===== config.mk =====
export PLATFORM = asap7
export DESIGN_NAME = grid_stream_loader_flat
export DESIGN_NICKNAME = d
export VERILOG_FILES = /design/src/rtl/grid_pkg.sv /design/src/rtl/grid_stream_loader_if.sv /design/src/rtl/grid_char_decode.sv /design/src/rtl/grid_stream_loader.sv /design/src/flat_wrapper.sv
export SDC_FILE = /design/constraint.sdc
export NUM_CORES = 1
export LEC_CHECK = 0
export BUFFER_PORTS_ARGS = -buffer_cell BUFx2_ASAP7_75t_R
export CAP_MARGIN = 40
export CORE_UTILIZATION = 45
export CORNER = WC
export CTS_BUF_LIST = BUFx16f_ASAP7_75t_R
export CTS_CLUSTER_SIZE = 14
export DETAILED_ROUTE_END_ITERATION = 10
export PLACE_DENSITY_LB_ADDON = 0.05
export SKIP_LAST_GASP = 1
export SYNTH_ARGS = -nofsm -noshare
export SYNTH_HDL_FRONTEND = slang
export SYNTH_HIERARCHICAL = 1
export SYNTH_MINIMUM_KEEP_SIZE = 0
export SYNTH_SLANG_ARGS = --single-unit

===== constraint.sdc =====
# times in ps, capacitances in fF
create_clock -name clk -period 740 [get_ports clk]
set_input_delay 74 -clock clk [delete_from_list [all_inputs] [get_ports clk]]
set_output_delay 74 -clock clk [all_outputs]
set_load 5 [all_outputs]

===== src/rtl/grid_pkg.sv =====
// Shared definitions for the paper-roll grid datapath: character codes,
// loader FSM states and the row-major cell index helper.
// Optional feature macro used by this slice: GRID_ROLL_COUNT_EN.
package grid_pkg;

    localparam logic [7:0] CH_ROLL  = 8'h40;  // '@'
    localparam logic [7:0] CH_EMPTY = 8'h2E;  // '.'
    localparam logic [7:0] CH_LF    = 8'h0A;
    localparam logic [7:0] CH_CR    = 8'h0D;

    typedef enum logic [1:0] {
        LOAD,
        DRAIN,
        REPORT
    } loader_state_t;

    // Row-major cell index: bit r*width + c of the occupancy grid.
    function automatic int cell_index(input int row, input int col, input int width);
        return row * width + col;
    endfunction

endpackage


===== src/rtl/grid_stream_loader_if.sv =====
// Byte-stream input and frame output channels of the grid loader.
// The slave modport is the loader's view; master is the environment's view.
// roll_count exists only when GRID_ROLL_COUNT_EN is defined.
interface grid_stream_loader_if #(
    parameter int WIDTH = 16,
    parameter int DEPTH = 16
) ();

    localparam int ROW_W = $clog2(DEPTH + 1);
    localparam int COL_W = $clog2(WIDTH + 1);
    localparam int CNT_W = $clog2(WIDTH * DEPTH + 1);

    logic                     in_valid;
    logic                     in_ready;
    logic [7:0]               in_data;
    logic                     in_last;
    logic                     out_valid;
    logic                     out_ready;
    logic [WIDTH*DEPTH-1:0]   grid;
    logic [ROW_W-1:0]         rows;
    logic [COL_W-1:0]         cols;
    logic                     err;
`ifdef GRID_ROLL_COUNT_EN
    logic [CNT_W-1:0]         roll_count;
`endif

    modport slave (
`ifdef GRID_ROLL_COUNT_EN
        output roll_count,
`endif
        input  in_valid, in_data, in_last, out_ready,
        output in_ready, out_valid, grid, rows, cols, err
    );

    modport master (
`ifdef GRID_ROLL_COUNT_EN
        input  roll_count,
`endif
        output in_valid, in_data, in_last, out_ready,
        input  in_ready, out_valid, grid, rows, cols, err
    );

endinterface


===== src/rtl/grid_char_decode.sv =====
// Combinational classifier for one puzzle-text byte.
module grid_char_decode
    import grid_pkg::*;
(
    input  logic [7:0] data,
    output logic       is_roll,
    output logic       is_empty,
    output logic       is_lf,
    output logic       is_cr,
    output logic       is_bad
);

    // Exactly one class flag is high for any byte.
    always_comb begin
        is_roll  = (data == CH_ROLL);
        is_empty = (data == CH_EMPTY);
        is_lf    = (data == CH_LF);
        is_cr    = (data == CH_CR);
        is_bad   = !(is_roll || is_empty || is_lf || is_cr);
    end

endmodule


===== src/rtl/grid_stream_loader.sv =====
// Loads an ASCII puzzle frame into a row-major occupancy grid and presents
// the finished frame (grid, rows, cols, err) until downstream accepts it.
// Define GRID_ROLL_COUNT_EN to add the per-frame '@' counter output.
module grid_stream_loader
    import grid_pkg::*;
#(
    parameter int WIDTH = 16,
    parameter int DEPTH = 16
) (
    input logic                 clk,
    input logic                 rst_n,
    grid_stream_loader_if.slave bus
);

    localparam int ROW_W = $clog2(DEPTH + 1);
    localparam int COL_W = $clog2(WIDTH + 1);
    localparam int CELLS = WIDTH * DEPTH;
    localparam int IDX_W = $clog2(CELLS);
    localparam int CNT_W = $clog2(CELLS + 1);
    localparam logic [COL_W-1:0] COL_MAX = COL_W'(WIDTH);
    localparam logic [ROW_W-1:0] ROW_MAX = ROW_W'(DEPTH);

    loader_state_t    state_q, state_d;
    logic [CELLS-1:0] grid_q, grid_d;
    logic [ROW_W-1:0] row_q, row_d;
    logic [COL_W-1:0] col_q, col_d;
    logic [COL_W-1:0] cols_q, cols_d;
    logic             err_q, err_d;
    logic [CNT_W-1:0] roll_q, roll_d;
    logic             is_roll, is_empty, is_lf, is_cr, is_bad;
    logic             bad, blank_end;
    logic             in_ready, out_valid;

    grid_char_decode u_decode (
        .data     (bus.in_data),
        .is_roll  (is_roll),
        .is_empty (is_empty),
        .is_lf    (is_lf),
        .is_cr    (is_cr),
        .is_bad   (is_bad)
    );

    // Next-state and datapath update for one accepted byte or frame handshake.
    always_comb begin
        // NOTE: every value driven here gets a default first, so no path can infer a latch.
        state_d   = state_q;
        grid_d    = grid_q;
        row_d     = row_q;
        col_d     = col_q;
        cols_d    = cols_q;
        err_d     = err_q;
        roll_d    = roll_q;
        in_ready  = 1'b0;
        out_valid = 1'b0;
        bad       = 1'b0;
        blank_end = 1'b0;
        unique case (state_q)
            LOAD: begin
                in_ready = 1'b1;
                if (bus.in_valid) begin
                    if (is_roll || is_empty) begin
                        if (col_q == COL_MAX || row_q == ROW_MAX) begin
                            bad = 1'b1;
                        end else begin
                            if (is_roll) begin
                                grid_d[IDX_W'(cell_index(int'(row_q), int'(col_q), WIDTH))] = 1'b1;
                                roll_d = roll_q + 1'b1;
                            end
                            col_d = col_q + 1'b1;
                        end
                    end else if (is_lf) begin
                        if (col_q != '0) begin
                            if (row_q == '0) cols_d = col_q;
                            else if (col_q != cols_q) bad = 1'b1;
                            row_d = row_q + 1'b1;
                            col_d = '0;
                        end else if (row_q != '0) begin
                            blank_end = 1'b1;
                        end
                    end else if (is_bad) begin
                        bad = 1'b1;
                    end
                    // The final byte closes any open row with the same width rule as LF.
                    if (bus.in_last && !bad && col_d != '0) begin
                        if (row_d == '0) cols_d = col_d;
                        else if (col_d != cols_d) bad = 1'b1;
                        row_d = row_d + 1'b1;
                        col_d = '0;
                    end
                    if (bad) begin
                        err_d   = 1'b1;
                        state_d = bus.in_last ? REPORT : DRAIN;
                    end else if (bus.in_last) begin
                        state_d = REPORT;
                    end else if (blank_end) begin
                        state_d = DRAIN;
                    end
                end
            end
            DRAIN: begin
                in_ready = 1'b1;
                if (bus.in_valid && bus.in_last) state_d = REPORT;
            end
            REPORT: begin
                out_valid = 1'b1;
                if (bus.out_ready) begin
                    state_d = LOAD;
                    grid_d  = '0;
                    row_d   = '0;
                    col_d   = '0;
                    cols_d  = '0;
                    err_d   = 1'b0;
                    roll_d  = '0;
                end
            end
            default: state_d = LOAD;
        endcase
    end

    // FSM state register.
    always_ff @(posedge clk or negedge rst_n) begin
        // NOTE: sequential state uses non-blocking assignments so every flop samples pre-edge values.
        if (!rst_n) state_q <= LOAD;
        else        state_q <= state_d;
    end

    // Frame datapath registers.
    always_ff @(posedge clk or negedge rst_n) begin
        if (!rst_n) begin
            // NOTE: the grid is a flop bank, not a RAM, so it is reset with the rest of the frame
            // and a partial frame can never leak into the next report.
            grid_q <= '0;
            row_q  <= '0;
            col_q  <= '0;
            cols_q <= '0;
            err_q  <= 1'b0;
            roll_q <= '0;
        end else begin
            grid_q <= grid_d;
            row_q  <= row_d;
            col_q  <= col_d;
            cols_q <= cols_d;
            err_q  <= err_d;
            roll_q <= roll_d;
        end
    end

    assign bus.in_ready  = in_ready;
    assign bus.out_valid = out_valid;
    assign bus.grid      = grid_q;
    assign bus.rows      = row_q;
    assign bus.cols      = cols_q;
    assign bus.err       = err_q;
`ifdef GRID_ROLL_COUNT_EN
    assign bus.roll_count = roll_q;
`else
    // Counter is unused without the feature; keep it from being flagged as dead logic.
    logic unused_roll;
    assign unused_roll = ^roll_q;
`endif

endmodule


===== src/flat_wrapper.sv =====
// flat-port wrapper written by rule: the top's interface ports become plain ports
module grid_stream_loader_flat import grid_pkg::*;
#(
    parameter int WIDTH = 16,
    parameter int DEPTH = 16
)
  (clk, rst_n, bus_in_valid, bus_in_data, bus_in_last, bus_out_ready, bus_in_ready, bus_out_valid, bus_grid, bus_rows, bus_cols, bus_err);
  grid_stream_loader_if #(.WIDTH(WIDTH), .DEPTH(DEPTH)) bus_i ();
  input logic clk;
  input logic rst_n;
  input wire logic [$bits(bus_i.in_valid)-1:0] bus_in_valid;
  input wire logic [$bits(bus_i.in_data)-1:0] bus_in_data;
  input wire logic [$bits(bus_i.in_last)-1:0] bus_in_last;
  input wire logic [$bits(bus_i.out_ready)-1:0] bus_out_ready;
  output wire logic [$bits(bus_i.in_ready)-1:0] bus_in_ready;
  output wire logic [$bits(bus_i.out_valid)-1:0] bus_out_valid;
  output wire logic [$bits(bus_i.grid)-1:0] bus_grid;
  output wire logic [$bits(bus_i.rows)-1:0] bus_rows;
  output wire logic [$bits(bus_i.cols)-1:0] bus_cols;
  output wire logic [$bits(bus_i.err)-1:0] bus_err;
  assign bus_i.in_valid = bus_in_valid;
  assign bus_i.in_data = bus_in_data;
  assign bus_i.in_last = bus_in_last;
  assign bus_i.out_ready = bus_out_ready;
  assign bus_in_ready = bus_i.in_ready;
  assign bus_out_valid = bus_i.out_valid;
  assign bus_grid = bus_i.grid;
  assign bus_rows = bus_i.rows;
  assign bus_cols = bus_i.cols;
  assign bus_err = bus_i.err;
  grid_stream_loader #(.WIDTH(WIDTH), .DEPTH(DEPTH)) u_core (.clk(clk), .rst_n(rst_n), .bus(bus_i));
endmodule

==> results of run 1 <==
## sequential cells by signal, summed over array words and instances (netlist names)
name and flops:
u_core/bus.cols 5, u_core/bus.err 1, u_core/bus.grid 256, u_core/bus.rows 5
u_core/col_q 5, u_core/state_q 2
## timing repair
| action | CTS | global route |
|---|---|---|
| endpoints found under the setup margin | 0 | 0 |
| setup buffers | 0 | 0 |
| hold endpoints to repair | 35 | 0 |
| hold buffers | 1 | 0 |
## area by class of cell
class	instances	area [um^2]	area share, %
sequential	274	104	47.1
multi-input combinational	565	56.7	25.7
timing repair buffer	313	23.3	10.6
inverter	287	12.6	5.70
tie	274	12.0	5.43
clock buffer	23	7.38	3.35
tap	146	4.26	1.93
clock inverter	2	0.539	0.245
## layer usage
| layer | up-vias | GRT usage [%] |
|---|---|---|
| M1 | 4374 | - |
| M7 | - | 0 |
| M2 | 6724 | 24.8 |
| M5 | 2 | 2.69 |
| M3 | 805 | 19.8 |
| M6 | 0 | 0 |
| M4 | 194 | 3.68 |
## path summary, 6_finish.rpt
check / endpoint
worst max-delay path: u_core/bus.cols[0]
max in group asynchronous: u_core/bus.grid[250]
worst max register to register: u_core/bus.cols[0]
min in group asynchronous: u_core/state_q[0]
worst min-delay path: u_core/state_q[1]
worst min register to register: u_core/bus.err
## power breakdown
group	internal, mW	switching [mW]	total (mW)	leakage (nW)
sequential	0.215	0.00955	0.225	497
combinational	0.0308	0.0818	0.114	1820
clock	0.169	0.126	0.295	170
total	0.415	0.217	0.635	2490
## through the flow
stage	area [um^2]	instances	hold WS, ps	power (mW)	setup WS [ps]
2_1_floorplan	191	1473	45.8	0.312	48.5
3_3_place_gp	213	1858	85.6	0.343	17.3
5_1_grt	221	1884	8.07	0.655	83.7
3_5_place_dp	213	1858	85.7	0.343	6.43
6_report	221	1884	11.3	0.635	94.4
4_1_cts	221	1884	5.72	0.639	106
## cells in the final DEF, fill, tap and decap left out, types with 3 or more instances in the layout
cell	count
BUFx2	304
INVx1	286
DFFASRHQNx1	274
TIEHIx1	274
NOR2x1	263
AOI21x1	130
BUFx16f	23
AND3x1	22
AND2x2	21
OA21x2	16
AO21x1	15
AO32x1	11
OAI21x1	9
OR4x1	9
NAND2x1	8
OR2x2	7
XOR2x2	6
OR3x1	6
AND5x1	5
AO22x1	5
XNOR2x2	5
OR5x1	4
AO221x1	4
AND4x1	3
NOR3x1	3
BUFx6f	3
BUFx5	3
==> flow_summary_export.csv, run 1 <==
group,metric,value,unit
worst_setup_path,worst-path-max-fanout,11,
drt,drtPass1Iterations,4,
sta,finClkSkew,11.0,ps
worst_setup_path,crit_start,"u_core/col_q[0]",
sta,timing.fmax,1.55,GHz
clock_tree,cts_sinks,274,
sta,post-route-min-period,646,ps
sta,worstMarginPinSlew,250,ps
worst_setup_path,worst-path-stages,8,
drt,ant_nets,0,
worst_setup_path,rr_worst_depth,8,
min_path,hold_path_class,"in2reg",
sta,fin_crit_sh,87.2,%
layout,final_util,56.3,%
placed_design,io_buffers,281,
min_path,hold_depth,2,
sta,setup_tns,0,ps
clock_tree,cts_tree,"done",
pwr,p_per_area,2880,mW/mm^2
worst_setup_path,slowest_delay,115,ps
drt,wl_per_cell,2.23,um
drt,vias,12099,
die,dieHeight,21.9,um
worst_setup_path,worstSetupPathType,"reg2reg",
sta,slew_headroom,21.8,%
layout,area_growth,23.4,%
die,initial_core_util,45.6,%
die,io_pins,282,
clock_tree,clk_pin_slew,18,ps
pwr,leakage,2490,nW
worst_setup_path,r2r_slack,94,ps
worst_setup_path,cp_num_buf_inv,1,
clock_tree,clock_latency,103,ps
global_routing,grt_max_degree,74,
sta,rsz0062_at_grt,"false",
layout,nets,1751,
clock_tree,htree_levels,1,
worst_setup_path,crit_path_start_kind,"register",
drt,avgViaCountPerCell,6.42,
drt,drc,0,
clock_tree,tritoncts.num_buffers,23,
layout,diodes,0,
layout,layout-drive-gt1-share,23.1,%
drt,drtIter0Drc,258,
min_path,hp-start,"bus_in_last",
global_routing,grt_usage,10.3,%
die,fp.dieArea,481,um^2
sta,hold_viol,0,
die,num_rows,73,
clock_tree,clock_tree.root_cell,"BUFx16f",
status,status,"completed",
worst_setup_path,crit_path_end_kind,"register",
flow_run,maxCapViolCount,0,
die,die_w,21.9,um
pwr,ir_worst_vdd,2.29,mV
drt,wl_m3,1.95,mm
clock_tree,cts_resized,0,
drt,drt_wl_total,4.21,mm
synthesis,syn_area_per_cell,0.149,um^2
worst_setup_path,r2r-start,"u_core/col_q[0]",
global_routing,grt_pass1_vias,10834,
global_routing,overflow,0,
worst_setup_path,cp_cell_sequence,"BUFx2, NOR2x1, AND3x1, AO221x1, AO32x1, NOR3x1, OA21x2, OAI22x1",
worst_setup_path,crit_family,"compound AO/OA/AOI/OAI gates",
worst_setup_path,crit_required,805,ps
layout,nFillCells,2152,
worst_setup_path,crit_arrival,711,ps
die,coreArea,392,um^2
synthesis,ys_warn_count,34,
sta,setup_viol,0,
drt,wl_m4,452,um
clock_tree,cts_buffer_depth,3,
worst_setup_path,cpMaxStageDelayCell,"DFFASRHQNx1",
placed_design,hpwl,3.05,mm
sta,finalMaxSlewViolations,0,
synthesis,syn_area,179,um^2
placed_design,gp_congestion,0.570,
drt,wl_m2,1.60,mm
drt,top_layer_used,"M6",
synthesis,syn_inst,1200,
global_routing,grt_pass1_wl,6.32,mm
Note: power is estimated with default switching activity, not from simulation.
==> inputs of run 2 (changes only) <==
--- a/config.mk
+++ b/config.mk
@@ -7,12 +7,13 @@
 export LEC_CHECK = 0
 export BUFFER_PORTS_ARGS = -buffer_cell BUFx2_ASAP7_75t_R
 export CAP_MARGIN = 40
+export CORE_MARGIN = 1
 export CORE_UTILIZATION = 45
 export CORNER = WC
 export CTS_BUF_LIST = BUFx16f_ASAP7_75t_R
-export CTS_CLUSTER_SIZE = 14
 export DETAILED_ROUTE_END_ITERATION = 10
 export PLACE_DENSITY_LB_ADDON = 0.05
+export REMOVE_ABC_BUFFERS = 1
 export SKIP_LAST_GASP = 1
 export SYNTH_ARGS = -nofsm -noshare
 export SYNTH_HDL_FRONTEND = slang
==> run 2 against run 1 <==
Against the previous run: cell area fell by 0.75%; clock power is 13% lower; clock skew decreased by 0.56 ps; highest routed layer is now M5; combinational power is essentially flat; power decreased by 5.9%; die area unchanged; first-iteration DRC count shrank 14%; sequential power about the same; hold slack worse by 2.6 ps; fmax up 2.8%; register-to-register slack better by 18 ps.
==> flow_summary_export.csv, run 2 (same netlist as run 1, synthesis figures left out) <==
group,metric,value,unit
status,status,"completed",
global_routing,grt_pass1_wl,6.21,mm
clock_tree,cts_resized,0,
worst_setup_path,worstSetupPathType,"reg2reg",
pwr,leakage,2450,nW
sta,finalMaxSlewViolations,0,
worst_setup_path,r2r-start,"u_core/col_q[1]",
worst_setup_path,cp_cell_sequence,"AND4x2, AO221x2, OR5x1, AO32x1, OAI21x1, AND5x1, AO221x1",
die,coreArea,392,um^2
clock_tree,tritoncts.num_buffers,17,
worst_setup_path,crit_required,807,ps
die,num_rows,73,
global_routing,grt_pass1_vias,10943,
clock_tree,clock_latency,99,ps
pwr,ir_worst_vdd,1.58,mV
layout,area_growth,22.5,%
global_routing,grtUsagem4,4.65,%
sta,setup_viol,0,
worst_setup_path,slowest_delay,152,ps
clock_tree,post-cts-setup-buffers,0,
drt,avgViaCountPerCell,6.47,
placed_design,hpwl,2.95,mm
min_path,hold_path_class,"in2async",
clock_tree,clk_pin_slew,24,ps
drt,drtIter0Drc,221,
clock_tree,cts_tree,"done",
die,dieHeight,21.9,um
pwr,p_per_area,2730,mW/mm^2
layout,finalNonFillerCells,1881,
clock_tree,cts_sinks,274,
layout,final_util,55.9,%
layout,final_common_cell,"BUFx2",
layout,nFillCells,2191,
drt,drtPass1Iterations,4,
drt,drt_wl_total,4.12,mm
die,die_w,21.9,um
drt,drc,0,
clock_tree,clock_tree.root_cell,"BUFx16f",
global_routing,grt_max_degree,78,
sta,timing.fmax,1.59,GHz
clock_tree,htree_levels,1,
placed_design,post_dp_cell_area,212,um^2
drt,wl_per_cell,2.19,um
worst_setup_path,cpMaxStageDelayCell,"DFFASRHQNx1",
pwr,power,0.597,mW
die,fp.dieArea,481,um^2
sta,slew_headroom,18.9,%
sta,hold_viol,0,
sta,finClkSkew,10.5,ps
global_routing,top_usage_layer,"M2",
sta,worstMarginPinSlew,260,ps
worst_setup_path,rr_worst_depth,7,
worst_setup_path,crit_path_start_kind,"register",
layout,nets,1737,
layout,diodes,0,
layout,layout_common_cells,"BUFx2 (295), INVx1 (286), DFFASRHQNx1 (274), TIEHIx1 (274), NOR2x1 (263)",
layout,multi_input_area,56.7,um^2
global_routing,overflow,0,
worst_setup_path,crit_start,"u_core/col_q[1]",
global_routing,use_m3,19.8,%
sta,rsz0062_at_grt,"false",
layout,finalInstanceArea,219,um^2
die,io_pins,282,
sta,post-route-min-period,628,ps
flow_run,maxCapViolCount,0,
placed_design,gp_congestion,0.582,
drt,vias,12174,
layout,layout-drive-gt1-share,23.0,%
layout,largest_reg_flops,256,
worst_setup_path,crit_arrival,695,ps
global_routing,grt.m2_usage,23.4,%
die,initial_core_util,45.6,%
clock_tree,cts_buffer_depth,3,
sta,fin_crit_sh,84.9,%
placed_design,place_inst,1850,
sta,whs,8.67,ps
global_routing,grt_usage,10.1,%
clock_tree,ctsHoldBuffers,1,
placed_design,io_buffers,281,
drt,ant_nets,0,
layout,seq_area,104,um^2
worst_setup_path,crit_path_end_kind,"register",
worst_setup_path,worst-path-max-fanout,13,
[run 2: changes by cell type in the layout (fill, tap and decap cells not counted), moves of 2 or more]
cell	previous run	this run
BUFx5	3	6
BUFx2	304	295
INVx2	1	6
BUFx16f	23	17
INVx3	0	2
[run 2: metrics by stage]
step	TNS, ps	setup WS (ps)
after detailed placement	0	18.2
after global placement	0	26.3
after CTS	0	116
after floorplan	-399962	-2019
final	0	112
after global routing	0	89.3
[run 2: cell type report]
class / count / share of cell area [%]
Inverter: 287 / 5.74
Timing Repair Buffer: 305 / 10.4
Tap cell: 146 / 1.94
Sequential cell: 274 / 47.4
Clock inverter: 13 / 0.613
Tie cell: 274 / 5.47
Multi-Input combinational cell: 565 / 25.9
Clock buffer: 17 / 2.49
[run 2: critical path: cells and delay by family (launching register included)]
family / cells / cell delay [ps]
AND/OR/NAND/NOR: 3 / 216
flip-flops: 1 / 152
AO/OA/AOI/OAI: 4 / 224
[run 2: per-layer routing]
| layer | wire length, um | vias up |
|---|---|---|
| M6 | 0 | 0 |
| M2 | 1540 | 6879 |
| M7 | 0 | - |
| M3 | 1940 | 755 |
| M5 | 142 | 0 |
| M1 | - | 4357 |
| M4 | 490 | 183 |
[run 2: power breakdown]
part / internal [mW] / switching, mW
logic: 0.0305 / 0.0823
registers: 0.214 / 0.00983
clock network: 0.131 / 0.127
[run 2: path summary, 6_finish.rpt]
path	end	slack (ps)
setup / recovery	u_core/bus.rows[4]	112
hold / removal	u_core/bus.grid[182]	9
setup reg to reg	u_core/bus.rows[4]	112
hold reg to reg	u_core/bus.grid[253]	87
max in group asynchronous	u_core/bus.grid[82]	515
min in group clk	u_core/state_q[1]	13
==> inputs of run 3 (changes only) <==
==> constraint.sdc (replaced) <==
# times in ps, capacitances in fF
create_clock -name clk -period 600 [get_ports clk]
set_input_delay 60 -clock clk [delete_from_list [all_inputs] [get_ports clk]]
set_output_delay 60 -clock clk [all_outputs]
set_load 5 [all_outputs]
==> run 3 against run 2 <==
Against the previous run: power grew 22%; non-clock buffer count grew 58; worst setup slack lost 97 ps; fmax grew 7.4%; critical path depth grew 1.
==> flow_summary_export.csv, run 3 (same netlist as run 1, synthesis figures left out) <==
group,metric,value,unit
layout,final_common_cell,"BUFx2",
clock_tree,htree_levels,1,
worst_setup_path,cpMaxStageDelayCell,"DFFASRHQNx1",
global_routing,overflow,0,
sta,worstMarginPinSlew,223,ps
worst_setup_path,worst-path-max-fanout,10,
drt,wl_per_cell,2.10,um
layout,layout-drive-gt1-share,25.5,%
worst_setup_path,crit_required,689,ps
worst_setup_path,rr_worst_depth,8,
clock_tree,tritoncts.num_buffers,17,
placed_design,hpwl,2.98,mm
die,dieHeight,21.9,um
sta,postLayoutSetupSlackWorst,15.5,ps
layout,layout_common_cells,"BUFx2 (335), INVx1 (287), DFFASRHQNx1 (274), TIEHIx1 (274), NOR2x1 (263)",
worst_setup_path,r2r_slack,16,ps
worst_setup_path,rr_endpoint,"u_core/bus.cols[0]",
sta,post-route-min-period,584,ps
sta,whs,3.83,ps
sta,fin_crit_sh,97.4,%
global_routing,grt_max_degree,96,
clock_tree,cts_buffer_depth,3,
drt,drc,0,
die,die_w,21.9,um
drt,ant_nets,0,
flow_run,maxCapViolCount,0,
clock_tree,post-cts-setup-buffers,0,
pwr,pwr-share-comb,19.7,%
sta,timing.fmax,1.71,GHz
drt,drt_wl_total,4.06,mm
placed_design,post_dp_cell_area,217,um^2
global_routing,grt_pass1_vias,11149,
layout,largest_reg_flops,256,
clock_tree,cts_sinks,274,
die,fp.dieArea,481,um^2
pwr,swShare,36.1,%
worst_setup_path,crit_path_end_kind,"register",
worst_setup_path,cp_cell_sequence,"AND4x2, AO221x2, OR5x1, AO32x2, BUFx2, NOR3x1, OA21x2, OAI22x1",
sta,finClkSkew,10.2,ps
sta,slew_headroom,30.2,%
layout,area_growth,25.0,%
placed_design,preCtsSetupSlack,-96.2,ps
layout,finalInstanceArea,223,um^2
pwr,p_per_area,3260,mW/mm^2
pwr,power,0.729,mW
placed_design,io_buffers,281,
pwr,pwr-share-clk,42.3,%
layout,nets,1795,
sta,hold_viol,0,
die,io_pins,282,
pwr,leakage,2590,nW
drt,drtIter0Drc,262,
die,coreArea,392,um^2
global_routing,grt_pass1_wl,6.23,mm
drt,drtPass1Iterations,4,
sta,rsz0062_at_grt,"false",
pwr,p_int,0.463,mW
sta,finalMaxSlewViolations,0,
pwr,ir_worst_vdd,2.35,mV
clock_tree,cts_tree,"done",
worst_setup_path,crit_arrival,674,ps
drt,vias,12315,
pwr,seqPwrFrac,38.0,%
clock_tree,clk_pin_slew,22,ps
clock_tree,clock_tree.root_cell,"BUFx16f",
worst_setup_path,slowest_delay,128,ps
worst_setup_path,crit_start,"u_core/col_q[3]",
pwr,p_sw,0.263,mW
die,initial_core_util,45.6,%
status,status,"completed",
layout,diodes,0,
worst_setup_path,r2r-start,"u_core/col_q[3]",
sta,setup_viol,0,
global_routing,grt_usage,10.1,%
drt,avgViaCountPerCell,6.35,
worst_setup_path,worstSetupPathType,"reg2reg",
placed_design,gp_congestion,0.585,
min_path,hold_path_class,"in2async",
worst_setup_path,crit_path_start_kind,"register",
die,num_rows,73,
clock_tree,clock_latency,99,ps
## run 3: area by class of cell
cell class | count | area, um^2
Sequential cell | 274 | 104
Tie cell | 274 | 12.0
Clock buffer | 17 | 5.45
Fill cell | 2190 | 168
Timing Repair Buffer | 363 | 27.8
Inverter | 287 | 12.6
Clock inverter | 13 | 0.889
Tap cell | 146 | 4.26
Multi-Input combinational cell | 565 | 56.7
## run 3: repair_timing
| item | in CTS | in global routing |
|---|---|---|
| endpoints found under the hold margin | 52 | 0 |
| setup endpoints to repair | 0 | 6 |
| resized for setup | 0 | 1 |
| hold buffers | 3 | 0 |
## run 3: worst max path at each step
| stage | endpoint | slack [ps] | cells after the start |
|---|---|---|---|
| global route | u_core/bus.cols[0] | 0.9 | 12 |
| CTS | u_core/bus.cols[0] | 7 | 12 |
| floorplan | u_core/bus.rows[1] | -2159 | 4 |
| finish | u_core/bus.cols[0] | 16 | 8 |
| global placement | u_core/bus.cols[0] | -91 | 12 |
| detailed placement | u_core/bus.cols[0] | -96 | 12 |
## run 3: worst max-delay path: cells and delay by family (launching register included)
| family | cells | cell delay [ps] |
|---|---|---|
| compound gates | 4 | 212 |
| simple gates | 3 | 190 |
| flops | 1 | 128 |
| buf+inv | 1 | 44 |
## run 3: stage by stage
| step | util (%) | std cells | setup TNS [ps] |
|---|---|---|---|
| detailed placement | 55.4 | 1906 | -1234 |
| floorplan | - | 1400 | -438042 |
| global route | 57.1 | 1939 | 0 |
| finish | 57.1 | 1939 | 0 |
| global placement | 55.4 | 1906 | -1132 |
| CTS | 57.1 | 1939 | 0 |
## run 3: per-layer routing
| metal | vias to the layer above | global-route usage [%] | wire (um) |
|---|---|---|---|
| M1 | 4473 | - | - |
| M2 | 6926 | 23.9 | 1570 |
| M3 | 742 | 19.4 | 1890 |
| M4 | 174 | 4.43 | 471 |
| M5 | 0 | 2.10 | 128 |
| M6 | 0 | 0 | 0 |
| M7 | - | 0 | 0 |
## run 3: power by group through the flow
| stage | logic, mW | registers, mW | clock network (mW) |
|---|---|---|---|
| 3_3_place_gp | 0.143 | 0.282 | 0 |
| 3_5_place_dp | 0.144 | 0.282 | 0 |
| 4_1_cts | 0.144 | 0.277 | 0.312 |
| 5_1_grt | 0.151 | 0.278 | 0.325 |
| 6_report | 0.143 | 0.277 | 0.308 |
| 2_1_floorplan | 0.0963 | 0.283 | 0 |
